<file path="src/rtl/round_robin_arbiter_pkg.sv">
// Shared crossbar definitions: default slave count, id-width derivation and
// the per-cycle state update actions used by the arbiter.
package round_robin_arbiter_pkg;

  localparam int RR_S_DATA_COUNT = 5;

  function automatic int rr_id_width(input int n);
    return $clog2(n);
  endfunction

  typedef enum logic [1:0] {
    ARB_HOLD    = 2'd0,
    ARB_LOCK    = 2'd1,
    ARB_RELEASE = 2'd2
  } arb_action_e;

endpackage

</file>
<file path="src/rtl/round_robin_arbiter_priority_select.sv">
// Rotating-priority encoder: first set request bit at or after ptr, wrapping
// from S-1 back to 0.
module rr_priority_select
  import round_robin_arbiter_pkg::*;
#(
  parameter int S = RR_S_DATA_COUNT,
  parameter int W = rr_id_width(RR_S_DATA_COUNT)
) (
  input  logic [S-1:0] request,
  input  logic [W-1:0] ptr,
  output logic         found,
  output logic [W-1:0] index
);

  logic [2*S-1:0] doubled;
  logic [S-1:0]   rotated;
  int             sum;

  // Rotate so that bit 0 of rotated corresponds to slave ptr.
  assign doubled = {request, request} >> ptr;
  assign rotated = doubled[S-1:0];

  always_comb begin
    found = 1'b0;
    index = '0;
    sum   = 0;
    for (int k = 0; k < S; k++) begin
      if (!found && rotated[k]) begin
        found = 1'b1;
        sum   = int'(ptr) + k;
        if (sum >= S) sum = sum - S;
        index = W'(sum);
      end
    end
  end

endmodule

</file>
<file path="src/rtl/round_robin_arbiter.sv">
// Packet-level round-robin arbiter for one crossbar master port: grants one
// slave and holds it until that packet's last beat, then rotates past it.
module round_robin_arbiter
  import round_robin_arbiter_pkg::*;
#(
  parameter int S_DATA_COUNT = RR_S_DATA_COUNT,
  parameter int T_ID___WIDTH = rr_id_width(S_DATA_COUNT)
) (
  input  logic                    clk,
  input  logic                    rst,
  input  logic [S_DATA_COUNT-1:0] request_mask_i,
  input  logic [S_DATA_COUNT-1:0] s_last_i,
  output logic [S_DATA_COUNT-1:0] grant_o,
  output logic                    m_last_o,
  output logic [T_ID___WIDTH-1:0] m_id_o,
  output logic                    m_valid_o
);

  logic [T_ID___WIDTH-1:0] ptr;
  logic                    locked;
  logic [T_ID___WIDTH-1:0] owner;

  logic                    sel_found;
  logic [T_ID___WIDTH-1:0] sel_index;
  logic                    have_winner;
  logic [T_ID___WIDTH-1:0] winner;
  logic [T_ID___WIDTH-1:0] next_ptr;
  arb_action_e             action;

  rr_priority_select #(
    .S (S_DATA_COUNT),
    .W (T_ID___WIDTH)
  ) u_select (
    .request (request_mask_i),
    .ptr     (ptr),
    .found   (sel_found),
    .index   (sel_index)
  );

  // Handshake: there is no ready; a beat with m_valid_o=1 is consumed in the
  // same cycle. While locked, the grant stays on the owner even through
  // bubbles (owner request low), so other slaves cannot interleave a packet.
  always_comb begin
    have_winner = 1'b0;
    winner      = '0;
    if (locked) begin
      have_winner = 1'b1;
      winner      = owner;
    end else if (sel_found) begin
      have_winner = 1'b1;
      winner      = sel_index;
    end
  end

  always_comb begin
    grant_o   = '0;
    m_valid_o = 1'b0;
    m_last_o  = 1'b0;
    m_id_o    = '0;
    if (have_winner) begin
      grant_o   = {{(S_DATA_COUNT-1){1'b0}}, 1'b1} << winner;
      m_valid_o = request_mask_i[winner];
      m_last_o  = request_mask_i[winner] & s_last_i[winner];
      m_id_o    = winner;
    end
  end

  always_comb begin
    action = ARB_HOLD;
    if (m_valid_o && m_last_o) action = ARB_RELEASE;
    else if (m_valid_o)        action = ARB_LOCK;
    next_ptr = (winner == T_ID___WIDTH'(S_DATA_COUNT-1)) ? '0 : winner + 1'b1;
  end

  always_ff @(posedge clk or negedge rst) begin
    if (!rst) begin
      ptr    <= '0;
      locked <= 1'b0;
      owner  <= '0;
    end else begin
      case (action)
        ARB_RELEASE: begin
          locked <= 1'b0;
          ptr    <= next_ptr;
        end
        ARB_LOCK: begin
          locked <= 1'b1;
          owner  <= winner;
        end
        default: ;
      endcase
    end
  end

endmodule

</file>
<file path="config.mk">
export PLATFORM = ihp-sg13g2
export DESIGN_NAME = round_robin_arbiter
export DESIGN_NICKNAME = d
export VERILOG_FILES = /design/src/rtl/round_robin_arbiter_pkg.sv /design/src/rtl/round_robin_arbiter_priority_select.sv /design/src/rtl/round_robin_arbiter.sv
export SDC_FILE = /design/constraint.sdc
export NUM_CORES = 1
export LEC_CHECK = 0
export BUFFER_PORTS_ARGS = -buffer_cell sg13g2_buf_2
export CORE_MARGIN = 25
export CORE_UTILIZATION = 50
export CTS_CLUSTER_SIZE = 8
export DETAILED_ROUTE_END_ITERATION = 8
export PLACE_DENSITY = 0.74
export SLEW_MARGIN = 20
export SYNTH_ARGS = -nofsm -noshare
export SYNTH_HDL_FRONTEND = slang
export SYNTH_HIERARCHICAL = 1
export SYNTH_SLANG_ARGS = --single-unit
</file>
<file path="constraint.sdc">
create_clock -name clk -period 2.5 [get_ports clk]
set_input_delay 0.5 -clock clk [delete_from_list [all_inputs] [get_ports clk]]
set_output_delay 0.5 -clock clk [all_outputs]
set_load 0.02 [all_outputs]
</file>
Yosys cells after proc, flatten, opt, wreduce, memory -nomap -nowiden --
Cells that the tools add are included.
Cells by class: mux-type cells 31, reductions and logical operators 10, $lt $le $gt $ge 6, shift operators 2, equality and inequality tests 3, $add $sub $neg 10, bitwise gates (word level) 1
Operators by type and width (count):
- two-way mux 3 bit | 14
- greater-or-equal comparator 4 x 3 -> 1 bit, second input constant | 4
- subtractor 3 bit, second input constant | 5
- two-way mux 1 bit | 12
- right shift 10 x 3 -> 5 bit | 1
- adder 3 x 2 -> 4 bit, second input constant | 2
- binary-select mux 1 bit (select 3 bit) | 2
- logical AND 1 bit | 5
- two-way mux 5 bit | 1
- << shifter 1 x 3 -> 5 bit, first input constant | 1
- adder 3 x 1 -> 4 bit, second input constant | 1
- adder 3 x 3 -> 4 bit, second input constant | 1
- zero test 1 bit | 4
- < comparator 3 x 4 -> 1 bit, second input constant | 1
- adder 3 x 1 -> 3 bit, second input constant | 1
- equality test 3 bit, second input constant | 1
- greater-or-equal comparator 3 bit, second input constant | 1
- equality test 2 x 1 -> 1 bit, second input constant | 1
- equality test 2 bit, second input constant | 1
- two-way mux 2 bit | 1
- one-hot mux 1 bit (2 select lines) | 1
- nonzero test 2 bit | 1
- bitwise AND 1 bit | 1
Storage, ports and cells: register bits 7, bits of input ports 12, logic and storage cells 66, output and inout port bits 10

Depth between registers and ports, before layout --
Gate-level depths: netlist of the first run.
depth in word-level cells 24, depth in mapped cells 14, mapped depth without buffers 12

Modules after synthesis --
Netlist of the first run, hierarchy kept.
By module, submodules not included:
- round_robin_arbiter | cells an instance 63, sequential area each 342.9 um2, times used 1, area each 988.8 um2
- rr_priority_select | cells an instance 88, sequential area each 0.0 um2, times used 1, area each 981.4 um2

Least setup slack after synthesis of the first run --
Ideal clock, no wire load.
kind input to output, start point in request_mask_i[1], end point out m_last_o, stages on the path 11, arrival time 1.881 ns, slack 0.119 ns, required time 2.000 ns, buffers on the path 1, cells stage by stage buf_4 nor2_1 and3_1 nor4_2 nor2_2 nand2_1 nand3b_1 nand2_2 mux4_1 nand3_1 a21oi_2
On the way: word-level cells in the longest chain between the ends 20, elaborated cells between the ends (all ways) 29, those cells by class shift: 1; mux: 19; bitwise: 1; reduce/logical: 8
RTL lines:
- from (decl) | line round_robin_arbiter.sv:11 | input logic [S_DATA_COUNT-1:0] request_mask_i,
- right shift 10 x 3 -> 5 bit * | line round_robin_arbiter_priority_select.sv:20 | assign doubled = {request, request} >> ptr;
- two-way mux 1 bit | line round_robin_arbiter_priority_select.sv:28 | if (!found && rotated[k]) begin
- zero test 1 bit | line round_robin_arbiter_priority_select.sv:28
- logical AND 1 bit | line round_robin_arbiter_priority_select.sv:28
- two-way mux 1 bit | line round_robin_arbiter_priority_select.sv:28
- zero test 1 bit | line round_robin_arbiter_priority_select.sv:28
- logical AND 1 bit | line round_robin_arbiter_priority_select.sv:28
- two-way mux 1 bit | line round_robin_arbiter_priority_select.sv:28
- [... 5 more ...]
- two-way mux 1 bit * | line round_robin_arbiter_priority_select.sv:28
- net sel_found | line round_robin_arbiter.sv:23 | logic sel_found;
- two-way mux 3 bit | line round_robin_arbiter.sv:49 | end else if (sel_found) begin
- two-way mux 3 bit | line round_robin_arbiter.sv:46 | if (locked) begin
- binary-select mux 1 bit (select 3 bit) | line round_robin_arbiter.sv:63 | m_last_o = request_mask_i[winner] & s_last_i[winner];
- two-way mux 1 bit (not written as such) | line round_robin_arbiter.sv:63
- bitwise AND 1 bit | line round_robin_arbiter.sv:63
- two-way mux 1 bit * | line round_robin_arbiter.sv:60 | if (have_winner) begin
- to (decl) | line round_robin_arbiter.sv:14 | output logic m_last_o,
The timed path passes the listed nets; every way through them passes the cells marked *. The select of a mux whose other input is x is not followed.

Final worst setup path of the first run --
start point in request_mask_i[2], end point out m_last_o
On the way: word-level cells in the longest chain between the ends 20, elaborated cells between the ends (all ways) 29, those cells by class shift: 1; mux: 19; bitwise: 1; reduce/logical: 8
RTL lines:
- right shift 10 x 3 -> 5 bit * | line round_robin_arbiter_priority_select.sv:20
- two-way mux 1 bit | line round_robin_arbiter_priority_select.sv:28
- zero test 1 bit | line round_robin_arbiter_priority_select.sv:28
- logical AND 1 bit | line round_robin_arbiter_priority_select.sv:28
- two-way mux 1 bit | line round_robin_arbiter_priority_select.sv:28
- zero test 1 bit | line round_robin_arbiter_priority_select.sv:28
- logical AND 1 bit | line round_robin_arbiter_priority_select.sv:28
- two-way mux 1 bit | line round_robin_arbiter_priority_select.sv:28
- [... 5 more ...]
- two-way mux 3 bit * | line round_robin_arbiter_priority_select.sv:28
- net sel_index[1] | line round_robin_arbiter.sv:24 | logic [T_ID___WIDTH-1:0] sel_index;
- two-way mux 3 bit * | line round_robin_arbiter.sv:49
- two-way mux 3 bit * | line round_robin_arbiter.sv:46
- binary-select mux 1 bit (select 3 bit) | line round_robin_arbiter.sv:63
- two-way mux 1 bit (not written as such) | line round_robin_arbiter.sv:63
- bitwise AND 1 bit * | line round_robin_arbiter.sv:63
- two-way mux 1 bit * | line round_robin_arbiter.sv:60
Marks and branches as above.

==> run_results.csv, run 1 <==
group,metric,value,unit
floorplanning,start_util,0.526,
timing,timing.slew.headroom,0.919,
yosys,synth-seq-cells,7,
floorplanning,taps,0,
worst_setup_path,timing.critical_path.mode_cell,"sg13g2_buf_8",
timing,fanout_violations,0,
timing,postLayoutSetupSlackWorst,0.0291,ns
cells_and_area,num-fill-cells,208,
floorplanning,die_height,113,µm
timing,fin_setup_tns,0,ns
pwr,power.leakage,98.4,nW
worst_setup_path,r2r_start,"ptr[2]",
detailed_routing,initialDrtViolationCount,107,
worst_setup_path,timing.rr.end,"owner[1]",
cts,clkLatencyLatePin,0.14,ns
yosys,synth_ff_type,"sg13g2_dfrbpq_1",
worst_setup_path,critical_path.slowest_cell,"sg13g2_mux4_1",
detailed_routing,routed-via-count,1274,
placement,placed_cell_area,2150,µm²
detailed_routing,drt_drc_violations_left,0,
pwr,power.density,509,nW/µm²
global_route,grtUsageTotal,0.0495,
yosys,avgSynthCellArea,13.0,µm²
worst_setup_path,critical_path_peak_fanout,8,
cts,cts_root_buf,"sg13g2_buf_2",
yosys,synth.distinct_cells,34,
global_route,grt_first_pass_wirelength,7210,µm
status,status,"completed",
worst_setup_path,cp-end-kind,"output pin",
cts,clock_pin_slew_on_the_worst_setup_and_hold_paths,0.04,ns
yosys,synth_top_area_frac,0.174,
worst_setup_path,worst_r2r_path_depth,14,
yosys,synth.cells.most_frequent,"sg13g2_o21ai_1 (16), sg13g2_nand2_1 (12), sg13g2_nor2_1 (12), sg13g2_inv_1 (9), sg13g2_a21o_1 (8)",
cells_and_area,final_core_utilization,0.646,
yosys,syn-num-nets,163,
timing,timing.clock.skew,0.00270,ns
global_route,antenna_found_initial,0,
timing,period_minus_slack,2.47,ns
yosys,cell_count_after_synthesis,151,
yosys,syn-cell-area,1970,µm²
cts,cts_buf_count,3,
global_route,grt.metal4_usage,0,
global_route,groute.layer.metal3.usage,0.0728,
timing,timing_hold_violations_final,0,
worst_setup_path,path_class,"in -> out",
min_path,hold_path_cell_cnt,2,
worst_setup_path,timing.reg2reg.setup_slack,0.41,ns
floorplanning,floorplan.io_pins,22,
floorplanning,floorplan.die_area,12700,µm²
cells_and_area,antenna-diode-count,0,
global_route,grt_max_degree,9,
cts,clk_path_buf_depth,2,
floorplanning,fp.coreArea,3740,µm²
floorplanning,die-width,113,µm
min_path,timing.hold.worst_endpoint,"owner[2]",
timing,finalSetupViolations,0,
timing,hold_ws,0.309,ns
placement,dp_hpwl,3790,µm
cts,cts.sink_count,7,
worst_setup_path,start_kind,"primary input",
cts,tritoncts,"built",
pwr,worst_vdd_rail_ir_drop,7.38,mV
global_route,grt_pass1_vias,1229,
yosys,ys_seq_area_frac,0.174,
timing,fmax,405,MHz
timing,drv_slew,0,
worst_setup_path,cp_cell_sequence,"buf_8 > buf_8 > nand2b_1 > and3_1 > nor4_2 > nor2_2 > a21o_1 > nand3b_1 > nand2_2 > mux4_1 > nand3_1 > a21oi_2 > buf_8",
worst_setup_path,cp.required,2.00,ns
timing,unrepaired_setup_endpoints_after_global_routing,"yes",
detailed_routing,routed_wire_length_per_instance,24.7,µm
placement,port_buffers,21,
timing,worst_slew_pin_slew,0.202,ns
cells_and_area,drive_above_1_share,0.289,
worst_setup_path,cpPeakStageDelay,0.24,ns
yosys,synth_area_leader_cell,"sg13g2_dfrbpq_1",
yosys,ys_top_cells_by_area,"sg13g2_dfrbpq_1 (17%), sg13g2_o21ai_1 (7.4%), sg13g2_mux4_1 (5.8%)",
worst_setup_path,cp.arrival,1.97,ns
detailed_routing,vias_per_cell,6.57,
cts,cts_hold_buf,0,
global_route,global_route.usage.metal2,0.132,
timing,final_min_period_over_clock_period,0.988,
cells_and_area,flow.area_growth_from_synthesis,22.7,%
detailed_routing,final_antenna_net_count,0,
global_route,grt_busiest_layer,"Metal2",
cells_and_area,post_route_standard_cell_area_excluding_fillers,2420,µm²
flow_run,cap_violations,0,
min_path,worst_hold_launch,"owner[2]",
cts,ctsHtreeMaxLevel,1,
yosys,most_common_cell_in_the_netlist,"sg13g2_o21ai_1",
placement,gp_congestion,0.508,
detailed_routing,first_pass_iters,4,
placement,post-place-ws,-0.0107,ns
min_path,hold_path.class,"reg -> reg",
global_route,grt_overflow,0,
yosys,synth_warnings,4,
detailed_routing,drt_wl_total,4790,µm
floorplanning,core.rowCount,16,
cells_and_area,finish.net_count,207,
per-layer routing:
metal   vias to the layer above  routed length (µm)  part of all wire
Metal1                      632                   -                 -
Metal2                      582                2530              0.53
Metal3                       60                1980              0.41
Metal4                        0                 289             0.060
Metal5                        -                   0                 0
final cells by class:
type                       count  area [µm²]  share of cell area
clock buffer                   3        27.2              0.0113
clock inverter                 1        5.44             0.00225
inverter                      10        56.2              0.0233
multi-input combinational    124        1420               0.589
sequential                     7         347               0.143
timing repair buffer          49         559               0.231
worst max-delay path, delay by kind of cell:
family	cells	cell delay, ns
buffers and inverters	3	0.23
multiplexers	1	0.24
AO/OA/AOI/OAI	2	0.25
AND/OR/NAND/NOR	7	0.75
cells in the final DEF (no fill, tap or decap), types with 5 or more instances in the layout:
master	Yosys	layout
sg13g2_o21ai_1	16	16
sg13g2_a21o_1	8	8
sg13g2_a21oi_1	7	6
sg13g2_buf_2	2	21
sg13g2_buf_1	0	21
sg13g2_nand3_1	6	6
sg13g2_a22oi_1	6	6
sg13g2_nand2_1	12	10
sg13g2_nor3_1	6	6
sg13g2_inv_1	9	10
sg13g2_nor2_1	12	11
sg13g2_nor2b_1	6	5
sg13g2_dfrbpq_1	7	5
kinds of logic after synthesis:
kind of cell / share of synthesized area
simple gates: 0.368
compound gates: 0.220
buf+inv: 0.115
mux: 0.115
flops: 0.174
xor+xnor: 0.00737
metrics by stage:
| step | total power, mW | cells |
|---|---|---|
| finish | 1.23 | 194 |
| global route | 1.32 | 194 |
| CTS | 1.16 | 186 |
| detailed placement | 1.10 | 181 |
| global placement | 1.09 | 181 |
| floorplan | 0.920 | 151 |
sequential cells by signal (all words and copies together), names as in the netlist:
signal  count
ptr         3
locked      1
owner       3
power by group:
part | switching (mW) | internal (mW)
Sequential | 0.0314 | 0.223
Combinational | 0.486 | 0.444
Clock | 0.0224 | 0.0248
Total | 0.540 | 0.692
how the worst max path moves through the flow:
stage | start | end | slack (ns) | cells after the start
3_5_place_dp | request_mask_i[2] | m_last_o | -0.01 | 13
6_report | request_mask_i[2] | m_last_o | 0.03 | 13
5_1_grt | request_mask_i[3] | m_last_o | -0.04 | 13
4_1_cts | request_mask_i[2] | m_last_o | 0.007 | 13
2_1_floorplan | request_mask_i[1] | m_last_o | 0.12 | 11
3_3_place_gp | request_mask_i[0] | m_last_o | 0.05 | 12
repair_timing:
item,in CTS,in global routing
setup endpoints to repair,2,5
pin swaps,1,11
resized for setup,1,26
hold endpoints to repair,0,0
setup buffers,1,8
(Power assumes the default switching activity.)
==> run 2: changes to the inputs <==
- SETUP_SLACK_MARGIN: not set -> 0.15
==> run_results.csv, run 2 (synthesis results as in run 1) <==
group,metric,value,unit
status,status,"complete, but fails checks",
status,violations,"negative setup slack",
timing,final_min_period_over_clock_period,1.01,
floorplanning,start_util,0.526,
worst_setup_path,start_kind,"primary input",
timing,timing_hold_violations_final,0,
worst_setup_path,critical_path_peak_fanout,5,
pwr,sequentialPowerShare,0.180,
cts,tritoncts,"built",
cells_and_area,fin_cells,216,
pwr,pwr-share-comb,0.787,
detailed_routing,drt_wl_total,5830,µm
cts,cts_root_buf,"sg13g2_buf_2",
timing,timing.clock.skew,0.00162,ns
timing,unrepaired_setup_endpoints_after_global_routing,"yes",
timing,period_minus_slack,2.52,ns
cts,clk_path_buf_depth,2,
pwr,sw_frac_of_total,0.430,
detailed_routing,drt_drc_violations_left,0,
detailed_routing,first_pass_iters,4,
floorplanning,fp.coreArea,3740,µm²
placement,dp.cells,184,
global_route,grt_pass1_vias,1276,
global_route,grt_max_degree,9,
timing,fanout_violations,0,
placement,gp_congestion,0.520,
min_path,hold_path.class,"reg -> reg",
global_route,grt_overflow,0,
cells_and_area,registers_with_the_most_flip_flops,"owner (3), ptr (3), locked (1)",
worst_setup_path,worst_r2r_path_depth,17,
timing,timing.slew.headroom,0.905,
placement,port_buffers,21,
cells_and_area,antenna-diode-count,0,
pwr,power.density,518,nW/µm²
worst_setup_path,timing.reg2reg.setup_slack,0.30,ns
floorplanning,die-width,113,µm
cts,cts.sink_count,7,
min_path,hold_path_cell_cnt,2,
pwr,worst_vdd_rail_ir_drop,6.13,mV
cts,clkLatencyLatePin,0.14,ns
cts,cts_buf_count,3,
detailed_routing,vias_per_cell,6.86,
cts,ctsHtreeMaxLevel,1,
worst_setup_path,cp-end-kind,"output pin",
pwr,netSwitchingPower,615,µW
timing,fin_setup_tns,-0.0327,ns
worst_setup_path,crit_path_start,"request_mask_i[2]",
floorplanning,core.rowCount,16,
cells_and_area,flow.area_growth_from_synthesis,40.0,%
timing,fmax,397,MHz
floorplanning,floorplan.io_pins,22,
pwr,share_of_power_burned_in_the_clock_network,0.033,
worst_setup_path,r2r_start,"ptr[2]",
cells_and_area,layout.cells.most_common,"sg13g2_buf_1",
timing,worst_slew_pin_slew,0.238,ns
detailed_routing,routed_wire_length_per_instance,27.0,µm
worst_setup_path,cpPeakStageDelay,0.18,ns
timing,postLayoutSetupSlackWorst,-0.0170,ns
worst_setup_path,cp_cell_sequence,"buf_16 > buf_16 > nand2b_1 > and3_1 > nor4_2 > nor2_2 > buf_1 > nand2_2 > buf_1 > nand3b_1 > nand2_2 > mux4_1 > a22oi_1 > nor2_1 > buf_2",
detailed_routing,wl_metal2,2820,µm
pwr,p_int,814,µW
worst_setup_path,critical_path.slowest_cell,"sg13g2_nor4_2",
detailed_routing,final_antenna_net_count,0,
global_route,grtUsageTotal,0.0555,
detailed_routing,wl_metal3,2240,µm
cts,clock_pin_slew_on_the_worst_setup_and_hold_paths,0.04,ns
pwr,power.leakage,91.1,nW
cells_and_area,finish.net_count,229,
placement,dp_hpwl,3750,µm
global_route,antenna_found_initial,0,
timing,drv_slew,0,
worst_setup_path,path_class,"in -> out",
floorplanning,taps,0,
worst_setup_path,critical_path.endpoint,"m_valid_o",
worst_setup_path,cp.arrival,2.02,ns
detailed_routing,initialDrtViolationCount,188,
detailed_routing,metal4_wirelength,775,µm
timing,finalSetupViolations,2,
detailed_routing,routed-via-count,1481,
cells_and_area,layout.cells.most_common_list,"sg13g2_buf_1 (39), sg13g2_buf_2 (21), sg13g2_o21ai_1 (16)",
global_route,grt_first_pass_wirelength,8090,µm
worst_setup_path,timing.rr.end,"ptr[2]",
cells_and_area,drive_above_1_share,0.301,
flow_run,cap_violations,0,
floorplanning,die_height,113,µm
worst_setup_path,cp.required,2.00,ns
floorplanning,floorplan.die_area,12700,µm²
run 2: cell types whose count changed in the layout (fill, tap and decap cells not counted), moves of 3 or more:
cell and change:
sg13g2_nor2_1 -3, sg13g2_buf_16 +4, sg13g2_nor2_2 +3, sg13g2_buf_1 +18
run 2: routing by layer:
| metal | vias to the layer above | global-route usage |
|---|---|---|
| Metal1 | 680 | - |
| Metal2 | 666 | 0.160 |
| Metal3 | 133 | 0.0733 |
| Metal4 | 2 | 0 |
| Metal5 | - | 0 |
run 2: power groups by stage:
stage / Clock, mW / Combinational [mW] / Sequential [mW]
after floorplan: 0 / 0.688 / 0.236
after global placement: 0 / 0.844 / 0.253
after detailed placement: 0 / 0.861 / 0.253
after CTS: 0.0479 / 0.945 / 0.252
after global routing: 0.0529 / 1.21 / 0.262
final: 0.0472 / 1.12 / 0.257
run 2: how the worst min path moves through the flow:
| stage | start | slack (ns) | to |
|---|---|---|---|
| 6_report | owner[2] | 0.33 | owner[2] |
| 5_1_grt | ptr[0] | 0.35 | ptr[0] |
| 4_1_cts | owner[2] | 0.30 | owner[2] |
| 3_5_place_dp | owner[2] | 0.29 | owner[2] |
| 3_3_place_gp | owner[2] | 0.30 | owner[2] |
| 2_1_floorplan | owner[2] | 0.27 | owner[2] |
run 2: cell type report:
class / instances / area (µm²)
flip-flops and latches: 7 / 347
multi-input cells: 124 / 1440
inverters: 10 / 58.1
clock inverters: 1 / 5.44
repair buffers: 71 / 880
clock buffers: 3 / 27.2
fillers: 153 / 987
run 2: repair_timing:
item	4_1_cts	5_1_grt
setup buffers	14	14
endpoints found under the setup margin	5	11
pin swaps	10	12
gates resized for setup	26	19
hold buffers	0	0
run 2: stage by stage:
step                power, mW  utilization  hold WS (ns)  setup slack [ns]  instance area (µm²)
CTS                      1.24        0.672         0.303             0.123                 2520
global route             1.53        0.736         0.353            -0.156                 2760
floorplan               0.924            -         0.269             0.157                 1990
finish                   1.43        0.736         0.328           -0.0170                 2760
global placement         1.10        0.579         0.296            0.0639                 2170
detailed placement       1.11        0.579         0.292            0.0208                 2170
run 2: worst max-delay path: cells and delay by family:
kind,cells,cell delay (ns)
AO/OA/AOI/OAI,1,0.13
AND/OR/NAND/NOR,8,0.83
multiplexers,1,0.16
buffers and inverters,5,0.39
==> run 3: changes to the inputs <==
- CORE_AREA: not set -> 25 25 88 91
- CORE_MARGIN: 25 -> not set
- CORE_UTILIZATION: 50 -> not set
- DIE_AREA: not set -> 0 0 113 116
- PLACE_DENSITY: 0.74 -> 0.75
==> run_results.csv, run 3 (synthesis results as in run 1) <==
group,metric,value,unit
cts,cts_root_buf,"sg13g2_buf_2",
floorplanning,taps,0,
cells_and_area,drive_above_1_share,0.287,
placement,placed_cell_area,2170,µm²
cts,cts.sink_count,7,
timing,fin_setup_tns,-0.456,ns
worst_setup_path,cp_cell_sequence,"buf_16 > and2_2 > buf_1 > nor3_1 > nor3_1 > a21oi_1 > a21o_1 > o21ai_1 > o21ai_1 > nor2_2 > nand3_1 > a21oi_2 > buf_8",
cells_and_area,finish.net_count,250,
placement,post-place-ws,0.000810,ns
worst_setup_path,cpPeakStageDelay,0.19,ns
worst_setup_path,cp-end-kind,"output pin",
cts,cts_buf_count,3,
worst_setup_path,path_buf_inv,3,
placement,dp_hpwl,3750,µm
pwr,power.density,556,nW/µm²
cts,ctsHtreeMaxLevel,1,
timing,fanout_violations,0,
worst_setup_path,critical_path.slowest_cell,"sg13g2_o21ai_1",
cts,cts_hold_buf,0,
global_route,grt_overflow,0,
placement,dp.cells,186,
floorplanning,floorplan.io_pins,22,
worst_setup_path,critical_path_peak_fanout,8,
timing,hold_ws,0.303,ns
detailed_routing,drt_wl_total,7600,µm
global_route,grt_first_pass_wirelength,8730,µm
floorplanning,start_util,0.491,
cells_and_area,post_route_standard_cell_area_excluding_fillers,2880,µm²
detailed_routing,vias_per_cell,7.05,
detailed_routing,routed-via-count,1671,
cells_and_area,fin_cells,237,
worst_setup_path,cp.required,2.00,ns
cts,clk_path_buf_depth,2,
cells_and_area,layout.cells.most_common,"sg13g2_buf_1",
cts,clkLatencyLatePin,0.14,ns
floorplanning,die-width,113,µm
pwr,worst_vdd_rail_ir_drop,7.03,mV
status,status,"complete, but fails checks",
flow_run,cap_violations,0,
cts,clock_pin_slew_on_the_worst_setup_and_hold_paths,0.04,ns
status,violations,"negative setup slack",
detailed_routing,first_pass_iters,4,
timing,fmax,383,MHz
detailed_routing,final_antenna_net_count,0,
cells_and_area,antenna-diode-count,0,
timing,final_min_period_over_clock_period,1.05,
timing,timing.clock.skew,0.000615,ns
detailed_routing,initialDrtViolationCount,277,
worst_setup_path,cp.arrival,2.11,ns
floorplanning,floorplan.die_area,13100,µm²
cells_and_area,final_core_utilization,0.719,
cells_and_area,registers_with_the_most_flip_flops,"owner (3), ptr (3), locked (1)",
timing,postLayoutSetupSlackWorst,-0.113,ns
timing,period_minus_slack,2.61,ns
cells_and_area,flow.area_growth_from_synthesis,46.3,%
global_route,grt_max_degree,9,
detailed_routing,routed_wire_length_per_instance,32.0,µm
timing,timing_hold_violations_final,0,
placement,port_buffers,21,
detailed_routing,drt_drc_violations_left,0,
floorplanning,fp.coreArea,4010,µm²
cts,tritoncts,"built",
timing,timing.slew.headroom,0.899,
floorplanning,die_height,116,µm
timing,drv_slew,0,
min_path,hold_path.class,"reg -> reg",
worst_setup_path,worst_path_dominant_cell_family,"compound AO/OA/AOI/OAI gates",
pwr,power.leakage,104,nW
worst_setup_path,path_class,"in -> out",
floorplanning,core.rowCount,17,
pwr,p_total,1.60,mW
global_route,grt_pass1_vias,1357,
placement,gp_congestion,0.496,
global_route,antenna_found_initial,0,
global_route,grtUsageTotal,0.0580,
cells_and_area,layout.cells.most_common_list,"sg13g2_buf_1 (57), sg13g2_buf_2 (26), sg13g2_o21ai_1 (16)",
timing,finalSetupViolations,6,
timing,unrepaired_setup_endpoints_after_global_routing,"yes",
worst_setup_path,start_kind,"primary input",
timing,worst_slew_pin_slew,0.253,ns
## run 3: area by class of cell
class	count	area, µm²
Clock buffer	3	27.2
Clock inverter	1	5.44
Fill cell	151	1130
Inverter	10	58.1
Multi-Input combinational cell	124	1440
Sequential cell	7	348
Timing Repair Buffer	92	1010
## run 3: final timing paths
| kind | from | end | slack (ns) | depth (start not counted) |
|---|---|---|---|---|
| min in group asynchronous | rst | ptr[2] | 0.59 | 1 |
| worst max-delay path | request_mask_i[2] | m_last_o | -0.11 | 13 |
| worst min-delay path | owner[2] | owner[2] | 0.30 | 2 |
| max in group asynchronous | rst | owner[1] | 1.89 | 1 |
| worst min register to register | owner[2] | owner[2] | 0.30 | 2 |
| worst max register to register | ptr[0] | owner[1] | -0.05 | 20 |
## run 3: repair_timing
action                     in CTS  in global routing
gates resized for setup        24                 23
pin swaps                      12                 13
setup endpoints to repair       5                 13
setup buffers                  31                 16
## run 3: metal layers
layer / vias to the layer above / routed length, µm / track usage
Metal2: 750 / 3110 / 0.155
Metal5: - / 28 / 0
Metal4: 8 / 1450 / 0.00598
Metal1: 718 / - / -
Metal3: 195 / 3010 / 0.0792
## run 3: worst min-delay path: stages, from the launching register on
cell             delay [ns]
sg13g2_dfrbpq_1        0.19
sg13g2_o21ai_1         0.05
sg13g2_o21ai_1         0.04
## run 3: power breakdown
part	internal, mW	switching, mW
clock network	0.0248	0.0221
logic	0.608	0.673
registers	0.225	0.0481
total	0.858	0.744
